==> config.mk <==
export PLATFORM = ihp-sg13g2
export DESIGN_NAME = uart_apb_fifo_bridge
export DESIGN_NICKNAME = d
export VERILOG_FILES = /design/src/rtl/uart_apb_fifo_bridge.sv
export SDC_FILE = /design/constraint.sdc
export NUM_CORES = 1
export LEC_CHECK = 0
export ABC_CLOCK_PERIOD_IN_PS = 1850
export BUFFER_PORTS_ARGS = -buffer_cell sg13g2_buf_2
export CORE_ASPECT_RATIO = 1.75
export CORE_UTILIZATION = 45
export CTS_BUF_LIST = sg13g2_buf_8
export DETAILED_ROUTE_END_ITERATION = 8
export PLACE_DENSITY = 0.66
export SLEW_MARGIN = 0
export SYNTH_ARGS = -nofsm -noshare
export SYNTH_HDL_FRONTEND = slang
export SYNTH_SLANG_ARGS = --single-unit
==> constraint.sdc <==
create_clock -name PCLK -period 1.85 [get_ports PCLK]
set_input_delay 0.185 -clock PCLK [delete_from_list [all_inputs] [get_ports PCLK]]
set_output_delay 0.185 -clock PCLK [all_outputs]
set_load 0.01 [all_outputs]
==> src/rtl/uart_apb_fifo_bridge.sv <==
// rtl/uart_apb_fifo_bridge.sv - APB3 slave bridging the peripheral bus to a UART TX/RX core through TX and RX FIFOs
//
// Ports:
//   PCLK, PRESETn                     clock, asynchronous active-low reset
//   PSEL/PENABLE/PWRITE/PADDR/PWDATA  APB request; PRDATA/PREADY/PSLVERR response (zero wait states)
//   tx_data/tx_start                  character launch towards the TX engine; tx_busy/tx_done back
//   rx_data/rx_valid/rx_err           received character from the RX engine
//   rx_enable/tx_enable               ENABLE register bits
//   parity_type/baud_rate             CTRL register fields
//   irq                               registered level interrupt
module uart_apb_fifo_bridge #(
    parameter int DATA_W   = 8,
    parameter int TX_DEPTH = 8,
    parameter int RX_DEPTH = 8
) (
    input  logic              PCLK,
    input  logic              PRESETn,
    input  logic              PSEL,
    input  logic              PENABLE,
    input  logic              PWRITE,
    input  logic [4:0]        PADDR,
    input  logic [31:0]       PWDATA,
    output logic [31:0]       PRDATA,
    output logic              PREADY,
    output logic              PSLVERR,
    output logic [DATA_W-1:0] tx_data,
    output logic              tx_start,
    input  logic              tx_busy,
    input  logic              tx_done,
    input  logic [DATA_W-1:0] rx_data,
    input  logic              rx_valid,
    input  logic [2:0]        rx_err,
    output logic              rx_enable,
    output logic              tx_enable,
    output logic [1:0]        parity_type,
    output logic [1:0]        baud_rate,
    output logic              irq
);
    localparam int TX_AW = $clog2(TX_DEPTH);
    localparam int RX_AW = $clog2(RX_DEPTH);
    localparam int TX_CW = TX_AW + 1;
    localparam int RX_CW = RX_AW + 1;

    typedef enum logic [1:0] {ST_IDLE, ST_LOAD, ST_WAIT} state_t;

    state_t            state_q, state_d;
    logic [1:0]        enable_q, enable_d;
    logic [3:0]        ctrl_q, ctrl_d;
    logic [2:0]        irq_en_q, irq_en_d;
    logic [2:0]        irq_stat_q, irq_stat_d;
    logic              overrun_q, overrun_d;
    logic [2:0]        rx_err_st_q, rx_err_st_d;
    logic              irq_q, irq_d;
    logic              tx_start_q, tx_start_d;
    logic [DATA_W-1:0] tx_data_q, tx_data_d;
    logic [TX_AW-1:0]  tx_wr_ptr_q, tx_wr_ptr_d, tx_rd_ptr_q, tx_rd_ptr_d;
    logic [TX_CW-1:0]  tx_count_q, tx_count_d;
    logic [RX_AW-1:0]  rx_wr_ptr_q, rx_wr_ptr_d, rx_rd_ptr_q, rx_rd_ptr_d;
    logic [RX_CW-1:0]  rx_count_q, rx_count_d;
    logic [DATA_W-1:0] tx_mem_q [TX_DEPTH];
    logic [DATA_W-1:0] rx_mem_q [RX_DEPTH];

    logic wr_acc, rd_acc, mapped;
    logic sel_enable, sel_ctrl, sel_status, sel_data, sel_irq_en, sel_irq_stat;
    logic tx_full, tx_empty, rx_full, rx_empty;
    logic data_wr, data_rd, tx_flush, rx_flush, st_rd;
    logic tx_push, tx_pop, rx_ev, rx_push, rx_pop, rx_over;
    logic err_set, tx_empty_set;
    logic unused_pwdata;

    assign wr_acc       = PSEL & PENABLE & PWRITE;
    assign rd_acc       = PSEL & PENABLE & ~PWRITE;
    assign sel_enable   = (PADDR == 5'h00);
    assign sel_ctrl     = (PADDR == 5'h04);
    assign sel_status   = (PADDR == 5'h08);
    assign sel_data     = (PADDR == 5'h0C);
    assign sel_irq_en   = (PADDR == 5'h10);
    assign sel_irq_stat = (PADDR == 5'h14);
    assign mapped       = sel_enable | sel_ctrl | sel_status | sel_data | sel_irq_en | sel_irq_stat;
    assign unused_pwdata = ^PWDATA;

    assign tx_full  = (tx_count_q == TX_CW'(TX_DEPTH));
    assign tx_empty = (tx_count_q == '0);
    assign rx_full  = (rx_count_q == RX_CW'(RX_DEPTH));
    assign rx_empty = (rx_count_q == '0);

    assign data_wr  = wr_acc & sel_data;
    assign data_rd  = rd_acc & sel_data;
    assign tx_flush = wr_acc & sel_ctrl & PWDATA[4];
    assign rx_flush = wr_acc & sel_ctrl & PWDATA[5];
    assign st_rd    = rd_acc & sel_status;

    // Flush wins over any same-edge push or pop on that FIFO.
    assign tx_push = data_wr & enable_q[1] & ~tx_full & ~tx_flush;
    assign tx_pop  = (state_q == ST_LOAD) & ~tx_empty & ~tx_flush;
    assign rx_ev   = rx_valid & enable_q[0];
    assign rx_pop  = data_rd & ~rx_empty & ~rx_flush;
    // A pop in the same cycle frees the slot, so a full FIFO still accepts the push.
    assign rx_push = rx_ev & (~rx_full | rx_pop) & ~rx_flush;
    assign rx_over = rx_ev & rx_full & ~rx_pop & ~rx_flush;

    assign err_set      = rx_over | (rx_ev & (|rx_err));
    assign tx_empty_set = tx_pop & ~tx_push & (tx_count_q == TX_CW'(1));

    assign PREADY  = 1'b1;
    assign PSLVERR = PSEL & PENABLE & (~mapped | (PWRITE & sel_status) |
                     (data_wr & (tx_full | ~enable_q[1])) | (data_rd & rx_empty));

    always_comb begin
        PRDATA = '0;
        if (PSEL && !PWRITE) begin
            case (PADDR)
                5'h00: PRDATA[1:0] = enable_q;
                5'h04: PRDATA[3:0] = ctrl_q;
                5'h08: PRDATA = {8'd0, 8'(rx_count_q), 8'(tx_count_q), rx_err_st_q, overrun_q,
                                 rx_empty, rx_full, tx_empty, tx_full};
                5'h0C: if (!rx_empty) PRDATA[DATA_W-1:0] = rx_mem_q[rx_rd_ptr_q];
                5'h10: PRDATA[2:0] = irq_en_q;
                5'h14: PRDATA[2:0] = irq_stat_q;
                default: PRDATA = '0;
            endcase
        end
    end

    always_comb begin
        enable_d    = enable_q;
        ctrl_d      = ctrl_q;
        irq_en_d    = irq_en_q;
        tx_wr_ptr_d = tx_wr_ptr_q;
        tx_rd_ptr_d = tx_rd_ptr_q;
        tx_count_d  = tx_count_q;
        rx_wr_ptr_d = rx_wr_ptr_q;
        rx_rd_ptr_d = rx_rd_ptr_q;
        rx_count_d  = rx_count_q;
        state_d     = state_q;
        tx_start_d  = 1'b0;
        tx_data_d   = tx_data_q;

        if (wr_acc && sel_enable) enable_d = PWDATA[1:0];
        if (wr_acc && sel_ctrl)   ctrl_d   = PWDATA[3:0];
        if (wr_acc && sel_irq_en) irq_en_d = PWDATA[2:0];

        if (tx_flush) begin
            tx_wr_ptr_d = '0;
            tx_rd_ptr_d = '0;
            tx_count_d  = '0;
        end else begin
            if (tx_push) tx_wr_ptr_d = tx_wr_ptr_q + 1'b1;
            if (tx_pop)  tx_rd_ptr_d = tx_rd_ptr_q + 1'b1;
            tx_count_d = tx_count_q + TX_CW'(tx_push) - TX_CW'(tx_pop);
        end

        if (rx_flush) begin
            rx_wr_ptr_d = '0;
            rx_rd_ptr_d = '0;
            rx_count_d  = '0;
        end else begin
            if (rx_push) rx_wr_ptr_d = rx_wr_ptr_q + 1'b1;
            if (rx_pop)  rx_rd_ptr_d = rx_rd_ptr_q + 1'b1;
            rx_count_d = rx_count_q + RX_CW'(rx_push) - RX_CW'(rx_pop);
        end

        // Sticky bits: a set event on the clearing read survives it.
        overrun_d   = (overrun_q & ~st_rd) | rx_over;
        rx_err_st_d = (rx_err_st_q & {3{~st_rd}}) | (rx_ev ? rx_err : 3'b000);
        irq_stat_d  = (irq_stat_q & ~((wr_acc && sel_irq_stat) ? PWDATA[2:0] : 3'b000)) |
                      {err_set, tx_empty_set, rx_push};
        irq_d       = |(irq_stat_d & irq_en_d);

        // tx_data is captured on the IDLE->LOAD edge so it is stable while tx_start is high;
        // the FIFO pop follows on the LOAD->WAIT edge.
        case (state_q)
            ST_IDLE: begin
                if (enable_q[1] && !tx_empty && !tx_busy) begin
                    state_d    = ST_LOAD;
                    tx_start_d = 1'b1;
                    tx_data_d  = tx_mem_q[tx_rd_ptr_q];
                end
            end
            ST_LOAD: state_d = ST_WAIT;
            ST_WAIT: if (tx_done) state_d = ST_IDLE;
            default: state_d = ST_IDLE;
        endcase
    end

    always_ff @(posedge PCLK or negedge PRESETn) begin
        if (!PRESETn) begin
            state_q     <= ST_IDLE;
            enable_q    <= '0;
            ctrl_q      <= '0;
            irq_en_q    <= '0;
            irq_stat_q  <= '0;
            overrun_q   <= 1'b0;
            rx_err_st_q <= '0;
            irq_q       <= 1'b0;
            tx_start_q  <= 1'b0;
            tx_data_q   <= '0;
            tx_wr_ptr_q <= '0;
            tx_rd_ptr_q <= '0;
            tx_count_q  <= '0;
            rx_wr_ptr_q <= '0;
            rx_rd_ptr_q <= '0;
            rx_count_q  <= '0;
        end else begin
            state_q     <= state_d;
            enable_q    <= enable_d;
            ctrl_q      <= ctrl_d;
            irq_en_q    <= irq_en_d;
            irq_stat_q  <= irq_stat_d;
            overrun_q   <= overrun_d;
            rx_err_st_q <= rx_err_st_d;
            irq_q       <= irq_d;
            tx_start_q  <= tx_start_d;
            tx_data_q   <= tx_data_d;
            tx_wr_ptr_q <= tx_wr_ptr_d;
            tx_rd_ptr_q <= tx_rd_ptr_d;
            tx_count_q  <= tx_count_d;
            rx_wr_ptr_q <= rx_wr_ptr_d;
            rx_rd_ptr_q <= rx_rd_ptr_d;
            rx_count_q  <= rx_count_d;
        end
    end

    // FIFO storage needs no reset; occupancy is tracked by the pointers and counts.
    always_ff @(posedge PCLK) begin
        if (tx_push) tx_mem_q[tx_wr_ptr_q] <= PWDATA[DATA_W-1:0];
        if (rx_push) rx_mem_q[rx_wr_ptr_q] <= rx_data;
    end

    assign tx_data     = tx_data_q;
    assign tx_start    = tx_start_q;
    assign rx_enable   = enable_q[0];
    assign tx_enable   = enable_q[1];
    assign parity_type = ctrl_q[1:0];
    assign baud_rate   = ctrl_q[3:2];
    assign irq         = irq_q;
endmodule

After elaboration in Yosys (flattened, before gate mapping)
Memories as Yosys holds them, arrays and structs flattened. A register that Yosys moved wholly into a read port is not among the register bits.
Cells that the tools add are included.
W data, S select, Z words.
{ "op_classes": {"n_eq_ne": 12, "bitwise_logic": 60, "mux": 29, "n_addsub": 8, "reduce_logical": 23} }
{ "ops": {"columns": ["cell", "count"], "rows": [
  ["$mux W3", 11],
  ["$mux W32", 1],
  ["$and A1 B1 Y1", 30],
  ["$add A3 B1 Y3 const B", 4],
  ["$mux W12", 1],
  ["$not A1 Y1", 12],
  ["$or A1 B1 Y1", 12],
  ["$pmux W2 S6", 1],
  ["$eq A5 B4 Y1 const B", 2],
  ["$eq A5 B5 Y1 const B", 2],
  ["$and A3 B3 Y3", 3],
  ["$add A4 B1 Y4", 2],
  ["$eq A4 B4 Y1 const B", 2],
  ["$logic_not A4 Y1", 2],
  ["$mux W4", 2],
  ["$mux W8", 1],
  ["$pmux W4 S2", 1],
  ["$reduce_bool A2 Y1", 4],
  ["$sub A4 B1 Y4", 2],
  ["$logic_and A1 B1 Y1", 7],
  ["$mux W1", 6],
  ["$or A3 B3 Y3", 2],
  ["$pmux W2 S3", 1],
  ["$reduce_or A3 Y1", 2],
  ["13 further kinds", 19]
]} }
{ "word_totals": {"output_inout_bits": 50, "ram_bits": 128, "memories": 2, "register_bits": 40, "in_bits": 56, "elab_cells": 149} }
{ "mem_list": {"columns": ["memory", "depth", "word_bits", "rd", "rd_clocked_by_memory_dff", "wr", "line", "text"], "rows": [
  ["rx_mem_q", 8, 8, 1, 0, 1, "61", "logic [DATA_W-1:0] rx_mem_q [RX_DEPTH];"],
  ["tx_mem_q", 8, 8, 1, 1, 1, "60", "logic [DATA_W-1:0] tx_mem_q [TX_DEPTH];"]
]} }

Logic depth before layout (Yosys ltp)
Gate-level depths: netlist of the first run.
{ "depth": {"word_depth": 13, "mapped_depth": 9, "ltp_nobuf": 6} }

Least setup slack after synthesis of the first run
No wires, ideal clock.
{ "synth_path": {"path_kind": "input-to-reg", "from": "input PADDR[4]", "to": "memory rx_mem_q[7][0]", "path_slack_ns": 0.408, "n_path_buf": 3, "path_stages": 9, "setup_ns": 0.118, "arrival_ns": 1.324, "path_cell_list": "buf_8 > nand2b_2 > or4_1 > a221oi_1 > and2_1 > buf_8 > nand3_1 > buf_4 > mux2_1"} }
{ "synth_via": {"elab_chain_cells": 10, "word_cells_on_any_way": 13, "cone_classes": "eq/ne (2); mux (2); bitwise (9)"} }
{ "synth_rtl": {"columns": ["element", "line", "text"], "rows": [
  ["start: declaration", "21", "input logic [4:0] PADDR,"],
  ["$eq A5 B3 Y1", "74", "assign sel_ctrl = (PADDR == 5'h04);"],
  ["$and A1 B1 Y1 (2 in a row)", "90", "assign rx_flush = wr_acc & sel_ctrl & PWDATA[5];"],
  ["$not A1 Y1", "97, 99", null],
  ["$and A1 B1 Y1", "97", "assign rx_pop = data_rd & ~rx_empty & ~rx_flush;"],
  ["$or A1 B1 Y1", "99", "assign rx_push = rx_ev & (~rx_full | rx_pop) & ~rx_flush;"],
  ["$and A1 B1 Y1", "99", null],
  ["$and A1 B1 Y1 *", "99", null],
  ["$mux W1 *", "227", "if (rx_push) rx_mem_q[rx_wr_ptr_q] <= rx_data;"],
  ["$mux W1 (not written as such) *", "227", null],
  ["end: declaration", "61", null]
]} }
Every way passes the cells marked *; elsewhere a longest branch is shown, timed or not.

Worst setup path in the final report of the first run
{ "layout_path": {"from": "register rx_rd_ptr_q[0]", "to": "output PRDATA[7]"} }
{ "layout_via": {"elab_chain_cells": 4} }
{ "layout_rtl": {"columns": ["element", "line", "text"], "rows": [
  ["start: declaration", "58", "logic [RX_AW-1:0] rx_wr_ptr_q, rx_wr_ptr_d, rx_rd_ptr_q, rx_rd_ptr_d;"],
  ["start signal: assignment", "219", "rx_rd_ptr_q <= rx_rd_ptr_d;"],
  ["$mem_v2 Z8 W8", null, null],
  ["$mux W8", "117", "5'h0C: if (!rx_empty) PRDATA[DATA_W-1:0] = rx_mem_q[rx_rd_ptr_q];"],
  ["$pmux W4 S2", "112", "case (PADDR)"],
  ["$mux W32", "111", "if (PSEL && !PWRITE) begin"],
  ["end: declaration", "23", "output logic [31:0] PRDATA,"]
]} }
No other way between the ends.

==> metrics.yaml, run 1 <==
holdPathStages: 2
num_tap_cells: 0
clk_path_buf_depth: 3
tns_ps: 0
status: "finished with violations"
routed_wl_mm: 28.6
grt_max_degree: 17
finalHoldViolCount: 0
ant_nets: 0
cts_buffers: 49
layout-drive-gt1-share_pct: 14.3
hold_buffers: 0
vias: 5595
dp_slack_ps: 165
place_congestion: 0.496
die_w_microns: 176
violations: "max-fanout violations"
grt_pass1_vias: 5874
slew_headroom_pct: 82.7
clockRootBuffer: "buf_8"
power_leakage_uw: 1.08
period_share_pct: 91.9
synth_area_sq_mm: 0.0156
synth_seq_cells: 176
cts_setup_buffers: 0
grt_use_total_pct: 7.81
p_per_area_mw_per_mm2: 571
crit_type: "reg -> out"
initial_core_util_pct: 46.1
clk_pin_slew_worst_paths_ps: 30
critPathArrivalTime_ps: 1520
htreeDepth: 5
viasPerCell: 5.90
drv_fanout: 1
cts_resized: 0
area_delta_synth_final_pct: 17.0
port-buffer-count: 64
max-cap-violations: 0
diodes: 0
r2r_cells: 7
end_kind: "primary output"
synth_flop_cell: "dfrbpq_1"
cts_tree: "built"
coreArea_sq_mm: 0.0339
nets: 991
die_area_sq_mm: 0.0495
antenna_found_initial: 0
grt_setup_unrepaired: "false"
hp-class: "in -> reg"
rows: 64
firstDrtPassIters: 4
period_needed_ps: 1700
clk_latency_ps: 300
crit_fanout: 7
wl_per_cell_microns: 30.2
start_kind: "flip-flop"
drt_iter0_markers: 287
drc: 0
skew_ps: 5.83
vdd_drop_max_mv: 8.21
die_h_microns: 281
critical_path_required_ps: 1660
dp_hpwl_mm: 21.8
yosysUniqueCellTypes: 35
finalSetupViolCount: 0
grt_first_pass_wirelength_mm: 43.5
setup_ws_ps: 150
yosys_warnings: 1
cts_sinks: 176
seq_area_frac_synth_pct: 55.2
io_pins: 106
tightest_slew_ps: 435
grt_overflow: 0
drv_slew: 0
syn_inst: 702
max_freq_ghz: 0.588
avgSynthCellArea_sq_um: 22.2
## critical path, stage by stage, from the launching register on
cell and delay [ps]:
dfrbpq_1 350, buf_4 250, mux4_1 260, mux2_1 130, a22oi_1 80, nor2_1 60
buf_2 100
## area by class of cell
class | count | area (sq um)
multi-input cells | 423 | 6170
clock inverters | 16 | 87.1
flip-flops and latches | 176 | 8620
fillers | 1822 | 15600
inverters | 16 | 87.1
repair buffers | 124 | 1090
tie cells | 145 | 1050
clock buffers | 49 | 1160
## cells by family (layout without fill, tap and decap cells)
kind of cell              Yosys count  after routing  synth area share [%]
and+or+nand+nor                   165            165                  9.30
buffers and inverters             101            205                  5.16
AOI/OAI and AO/OA                  70             70                  4.45
xor gates and xnor gates           17             17                  1.58
DFF                               176            176                  55.2
other                               2            145                0.0930
muxes                             171            171                  24.2
## synthesized netlist by cell type, drive strengths merged, types with 2 or more instances
| library cell | count | share of area, % |
|---|---|---|
| a21o | 4 | 0.33 |
| a21oi | 17 | 0.99 |
| a221oi | 3 | 0.28 |
| a22oi | 16 | 1.1 |
| and2 | 21 | 1.2 |
| buf | 85 | 4.6 |
| dfrbpq | 176 | 55 |
| inv | 16 | 0.56 |
| mux2 | 137 | 16 |
| mux4 | 34 | 8.3 |
| nand2 | 46 | 2.1 |
| nand2b | 9 | 0.56 |
| nand3 | 12 | 0.70 |
| nand3b | 3 | 0.24 |
| nand4 | 6 | 0.42 |
| nor2 | 32 | 1.5 |
| nor2b | 12 | 0.70 |
| nor3 | 6 | 0.44 |
| nor4 | 6 | 0.49 |
| o21ai | 30 | 1.7 |
| or2 | 5 | 0.29 |
| or3 | 2 | 0.16 |
| or4 | 3 | 0.28 |
| xnor2 | 8 | 0.74 |
| xor2 | 9 | 0.84 |
## per-layer routing
layer / wire [microns] / track usage, %
Metal2: 17000 / 21.8
Metal3: 10900 / 10.5
Metal4: 717 / 0.0625
Metal5: 0 / 0
## metrics by stage
stage / hold slack (ps) / total power (uW) / std cells / instance area, sq um / util, %
2_1_floorplan: 262 / 7040 / 845 / 16700 / -
3_3_place_gp: 271 / 7330 / 884 / 17000 / 50.2
3_5_place_dp: 276 / 7350 / 884 / 17000 / 50.2
4_1_cts: 19.6 / 10500 / 949 / 18300 / 53.9
5_1_grt: 19.1 / 10800 / 949 / 18300 / 53.9
6_report: 35.8 / 10400 / 949 / 18300 / 53.9
## sequential cells by signal, indices dropped and copies added (netlist names), 4 cells and up
signal / cells
ctrl_q: 4
rx_mem_q: 64
tx_mem_q: 64
rx_count_q: 4
tx_data: 8
tx_count_q: 4
## worst paths after layout
path	endpoint	slack (ps)	startpoint
max	PRDATA[7]	150	rx_rd_ptr_q[0]
min	state_q[1]	40	tx_done
max reg2reg	tx_mem_q[6][1]	240	tx_count_q[1]
min reg2reg	tx_mem_q[5][1]	280	tx_mem_q[5][1]
max in group asynchronous	irq_stat_q[0]	1150	PRESETn
min in group asynchronous	state_q[1]	120	PRESETn
## cells in the final DEF, fill, tap and decap left out, types with 9 or more instances in the layout
cell / count
a21oi_1: 17
a22oi_1: 16
and2_1: 21
buf_1: 41
buf_2: 78
buf_8: 50
dfrbpq_1: 176
inv_1: 32
mux2_1: 137
mux4_1: 34
nand2_1: 46
nand3_1: 12
nor2_1: 32
nor2b_1: 12
o21ai_1: 30
tiehi: 129
tielo: 16
xor2_1: 9
## where the power goes
group          internal [uW]  switching, uW  total (uW)
registers               5780            250        6030
logic                    778            500        1280
clock network           1970           1160        3120
total                   8520           1910       10400
Note: power is estimated with default switching activity, not from simulation.
==> run 2, diff against run 1 <==
--- a/config.mk
+++ b/config.mk
@@ -12,6 +12,7 @@
 export CTS_BUF_LIST = sg13g2_buf_8
 export DETAILED_ROUTE_END_ITERATION = 8
 export PLACE_DENSITY = 0.66
+export RECOVER_POWER = 100
 export SLEW_MARGIN = 0
 export SYNTH_ARGS = -nofsm -noshare
 export SYNTH_HDL_FRONTEND = slang
==> metrics.yaml, run 2 (synthesis results as in run 1) <==
period_needed_ps: 1710  # +7.16 ps
critical_path_required_ps: 1660  # about the same
max_freq_ghz: 0.586  # -0.42%
cts_tree: "built"
hold_buffers: 0  # unchanged
max-cap-violations: 0  # unchanged
drc: 0  # unchanged
htreeDepth: 5  # unchanged
wirelength_metal2_mm: 17.3  # +1.8%
nets: 991  # unchanged
grt_max_degree: 17  # unchanged
grt_use_total_pct: 7.81  # unchanged
fin_hold_ws_ps: 35.8  # -0.0288 ps
wl_per_cell_microns: 30.2  # +0.17%
slowest_stage: "dfrbpq_1"
final_common_cell: "dfrbpq_1"
p_per_area_mw_per_mm2: 574  # +0.60%
cts_sinks: 176  # unchanged
start_kind: "flip-flop"
power_leakage_uw: 1.08  # about the same
slew_headroom_pct: 82.8  # +0.14 points
area_delta_synth_final_pct: 16.2
cpPeakStageDelay_ps: 330  # -20 ps
cts_setup_buffers: 0  # unchanged
period_share_pct: 92.3  # +0.39 points
layout-drive-gt1-share_pct: 9.38  # -5.0 points
coreArea_sq_mm: 0.0339  # unchanged
skew_ps: 5.70  # -0.137 ps
holdPathStages: 2  # unchanged
crit_buf_inv: 2  # unchanged
cts_resized: 0  # unchanged
path_delay_family: "multiplexers"
firstDrtPassIters: 7  # +3
end_kind: "primary output"
tightest_slew_ps: 431  # -3.58 ps
io_pins: 106  # unchanged
antenna_found_initial: 0  # unchanged
die_h_microns: 281  # unchanged
drv_fanout: 1  # unchanged
path_cells: "buf_2 > mux4_1 > mux2_1 > nand2_1 > a21oi_1 > buf_1"
routed_wl_mm: 28.7  # +0.17%
diodes: 0  # unchanged
grt_first_pass_wirelength_mm: 43.5  # unchanged
tns_ps: 0  # unchanged
port-buffer-count: 64  # unchanged
initial_core_util_pct: 46.1  # unchanged
drt_iter0_markers: 269  # -6.3%
rows: 64  # unchanged
clk_latency_ps: 300  # about the same
grt_overflow: 0  # unchanged
grt_pass1_vias: 5874  # unchanged
drv_slew: 0  # unchanged
critPathArrivalTime_ps: 1520  # about the same
cts_buffers: 49  # unchanged
hp-class: "in -> reg"
num_tap_cells: 0  # unchanged
clk_pin_slew_worst_paths_ps: 30  # about the same
clockRootBuffer: "buf_8"
dp_hpwl_mm: 21.8  # unchanged
place_congestion: 0.496  # unchanged
crit_type: "reg -> out"
status: "finished with violations"
wl_metal4_microns: 427  # -40%
r2r_cells: 7  # unchanged
die_w_microns: 176  # unchanged
ant_nets: 0  # unchanged
path_depth: 6  # unchanged
vdd_drop_max_mv: 8.18  # -0.37%
finalHoldViolCount: 0  # unchanged
clk_path_buf_depth: 3  # unchanged
metal3_wirelength_mm: 11.0  # +0.31%
vias: 5625  # +0.54%
layout_common_cells: "dfrbpq_1 (176), mux2_1 (137), tiehi (129)"
crit_fanout: 6  # -1
grt_setup_unrepaired: "false"
die_area_sq_mm: 0.0495  # unchanged
finalSetupViolCount: 0  # unchanged
violations: "max-fanout violations"
viasPerCell: 5.93  # +0.54%
==> run 2: through the flow <==
| step | power, uW | cell area [sq um] | setup WS, ps | cells | utilization (%) |
|---|---|---|---|---|---|
| detailed placement | 7350 | 17000 | 165 | 884 | 50.2 |
| floorplan | 7040 | 16700 | 408 | 845 | - |
| CTS | 10500 | 18300 | 111 | 949 | 53.9 |
| global placement | 7330 | 17000 | 184 | 884 | 50.2 |
| global route | 10800 | 18100 | 36.0 | 949 | 53.5 |
| finish | 10400 | 18100 | 142 | 949 | 53.5 |
==> run 2: final timing paths <==
kind                                start             end  slack [ps]
max                        rx_rd_ptr_q[0]       PRDATA[0]         140
min                               tx_done      state_q[1]          40
max reg2reg                 rx_count_q[0]  rx_mem_q[7][6]         240
min reg2reg                    tx_data[1]      tx_data[1]         280
max in group asynchronous         PRESETn   irq_stat_q[0]        1020
min in group asynchronous         PRESETn      state_q[1]         180
==> run 2: where the power goes <==
group	switching, uW	total (uW)	internal (uW)
Sequential	249	6030	5780
Clock	1160	3130	1970
Combinational	504	1270	770
==> run 2: worst reg2reg max path, stage by stage (launching register included) <==
cell and delay [ps]:
dfrbpq_1 250, nor3_1 80, and2_1 130, a221oi_1 240
and2_1 230, nand3_1 110, buf_1 260, mux2_1 200
==> run 2: area by class of cell <==
| cell class | instances | area (sq um) |
|---|---|---|
| multi-input cells | 423 | 6170 |
| repair buffers | 124 | 978 |
| tie cells | 145 | 1050 |
| fillers | 1843 | 15800 |
| flip-flops and latches | 176 | 8620 |
| inverters | 16 | 87.1 |
| clock buffers | 49 | 1160 |
| clock inverters | 16 | 87.1 |
==> run 2: layer usage <==
layer	vias to the layer above	GRT usage, %	share of wire, %
Metal5	-	0	0
Metal4	0	0.0625	1.5
Metal3	66	10.5	38
Metal2	2591	21.8	60
Metal1	2968	-	-
==> run 3, diff against run 2 <==
--- a/config.mk
+++ b/config.mk
@@ -7,12 +7,12 @@
 export LEC_CHECK = 0
 export ABC_CLOCK_PERIOD_IN_PS = 1850
 export BUFFER_PORTS_ARGS = -buffer_cell sg13g2_buf_2
-export CORE_ASPECT_RATIO = 1.75
 export CORE_UTILIZATION = 45
 export CTS_BUF_LIST = sg13g2_buf_8
 export DETAILED_ROUTE_END_ITERATION = 8
 export PLACE_DENSITY = 0.66
 export RECOVER_POWER = 100
+export SKIP_CTS_REPAIR_TIMING = 1
 export SLEW_MARGIN = 0
 export SYNTH_ARGS = -nofsm -noshare
 export SYNTH_HDL_FRONTEND = slang
==> metrics.yaml, run 3 (synthesis results as in run 1) <==
coreArea_sq_mm: 0.0337  # -0.60%
nets: 999  # +0.81%
clk_latency_ps: 310  # about the same
antenna_found_initial: 0  # unchanged
startpoint: "PADDR[0]"
vias: 5559  # -1.2%
die_area_sq_mm: 0.0490  # -1.0%
layout-drive-gt1-share_pct: 8.78  # -0.60 points
vdd_drop_max_mv: 11.9  # +46%
setup_ws_ps: 183  # +40.7 ps
cts_buffers: 49  # unchanged
wirelength_metal2_mm: 14.9  # -13%
routed_wl_mm: 27.6  # -3.8%
max_freq_ghz: 0.600  # +2.4%
area_delta_synth_final_pct: 16.8
tightest_slew_ps: 488  # +57.1 ps
grt_pass1_vias: 6055  # +3.1%
initial_core_util_pct: 46.3  # +0.28 points
grt_max_degree: 17  # unchanged
clk_pin_slew_worst_paths_ps: 30  # about the same
cts_tree: "built"
grt_use_total_pct: 7.61  # -0.20 points
finalHoldViolCount: 0  # unchanged
grt_first_pass_wirelength_mm: 42.6  # -2.1%
start_kind: "input pin"
slew_headroom_pct: 80.5  # -2.3 points
wl_metal4_microns: 412  # -3.5%
hp-class: "in -> reg"
dp_hpwl_mm: 20.1  # -7.8%
p_per_area_mw_per_mm2: 571  # -0.62%
io_pins: 106  # unchanged
place_congestion: 0.466  # -6.1%
power_leakage_uw: 1.07  # -0.86%
placed_cell_area_sq_mm: 0.0171  # +0.48%
period_needed_ps: 1670  # -40.7 ps
htreeDepth: 5  # unchanged
rows: 48  # -25%
tns_ps: 0  # unchanged
port-buffer-count: 64  # unchanged
drv_fanout: 1  # unchanged
max-cap-violations: 0  # unchanged
critPathArrivalTime_ps: 1480  # -40 ps
die_h_microns: 221  # -21%
crit_type: "in -> out"
finalSetupViolCount: 0  # unchanged
cts_sinks: 176  # unchanged
period_share_pct: 90.1  # -2.2 points
violations: "max-fanout violations"
dp_slack_ps: 87.2  # -78.2 ps
clk_path_buf_depth: 3  # unchanged
fin_area_sq_mm: 0.0182  # +0.50%
grt.busiest_layer: "Metal2"
metal4_usage_pct: 0.0718  # +0.0094 points
ant_nets: 0  # unchanged
end_kind: "primary output"
worstHoldStart: "rx_err[0]"
metal3_wirelength_mm: 12.2  # +11%
drc: 0  # unchanged
global_route.usage.metal3_pct: 12.3  # +1.8 points
grt_setup_unrepaired: "false"
drv_slew: 0  # unchanged
layout_common_cells: "dfrbpq_1 (175), mux2_1 (137), tiehi (129)"
worstReg2RegStart: "tx_count_q[1]"
critical_path_required_ps: 1660  # about the same
skew_ps: 7.25  # +1.55 ps
wl_per_cell_microns: 28.8  # -4.6%
final_common_cell: "dfrbpq_1"
firstDrtPassIters: 4  # -3
status: "finished with violations"
grtUsagemetal2_pct: 18.7  # -3.1 points
diodes: 0  # unchanged
crit_fanout: 5  # -1
num_tap_cells: 0  # unchanged
viasPerCell: 5.81  # -2.0%
clockRootBuffer: "buf_8"
die_w_microns: 221  # +26%
drt_iter0_markers: 203  # -25%
grt_overflow: 0  # unchanged
## run 3: cell count changes in the layout (fill, tap and decap cells not counted), sizes merged
cell	change
buf	+7
dlygate4sd3	+1
## run 3: routing by layer
layer,share of wire (%),vias to the layer above
Metal1,-,2992
Metal4,1.5,0
Metal5,0,-
Metal2,54,2504
Metal3,44,63
## run 3: worst max-delay path, stage by stage
cell and delay, ps:
buf_1 70, or2_1 120, buf_1 110, nor4_1 400, a22oi_1 260, a21oi_1 200, buf_1 140
## run 3: final timing paths
kind,endpoint,slack (ps),cells past startpoint
worst max-delay path,PRDATA[1],180,7
worst min-delay path,rx_err_st_q[0],100,3
worst max register to register,tx_mem_q[3][2],210,7
worst min register to register,tx_data[4],280,2
max in group asynchronous,tx_data[1],1230,3
min in group asynchronous,ctrl_q[1],240,1
## run 3: where the power goes
part           switching, uW  internal [uW]
logic                    493            777
clock network           1150           1970
registers                248           5780
total                   1890           8520
## run 3: through the flow
step                utilization (%)  hold slack (ps)  total power [uW]  std cells
floorplan                         -              262              7040        845
global placement               50.7              271              7330        891
detailed placement             50.7              275              7360        891
CTS                            54.4             20.3             10500        956
global route                   54.1             54.0             10800        957
finish                         54.1             95.3             10400        957
## run 3: cell type report
class	instances	area (sq um)
fill	1792	15500
sequential	176	8620
multi-input combinational	423	6170
clock buffer	49	1160
timing repair buffer	132	1070
tie	145	1050
clock inverter	16	87.1
inverter	16	87.1
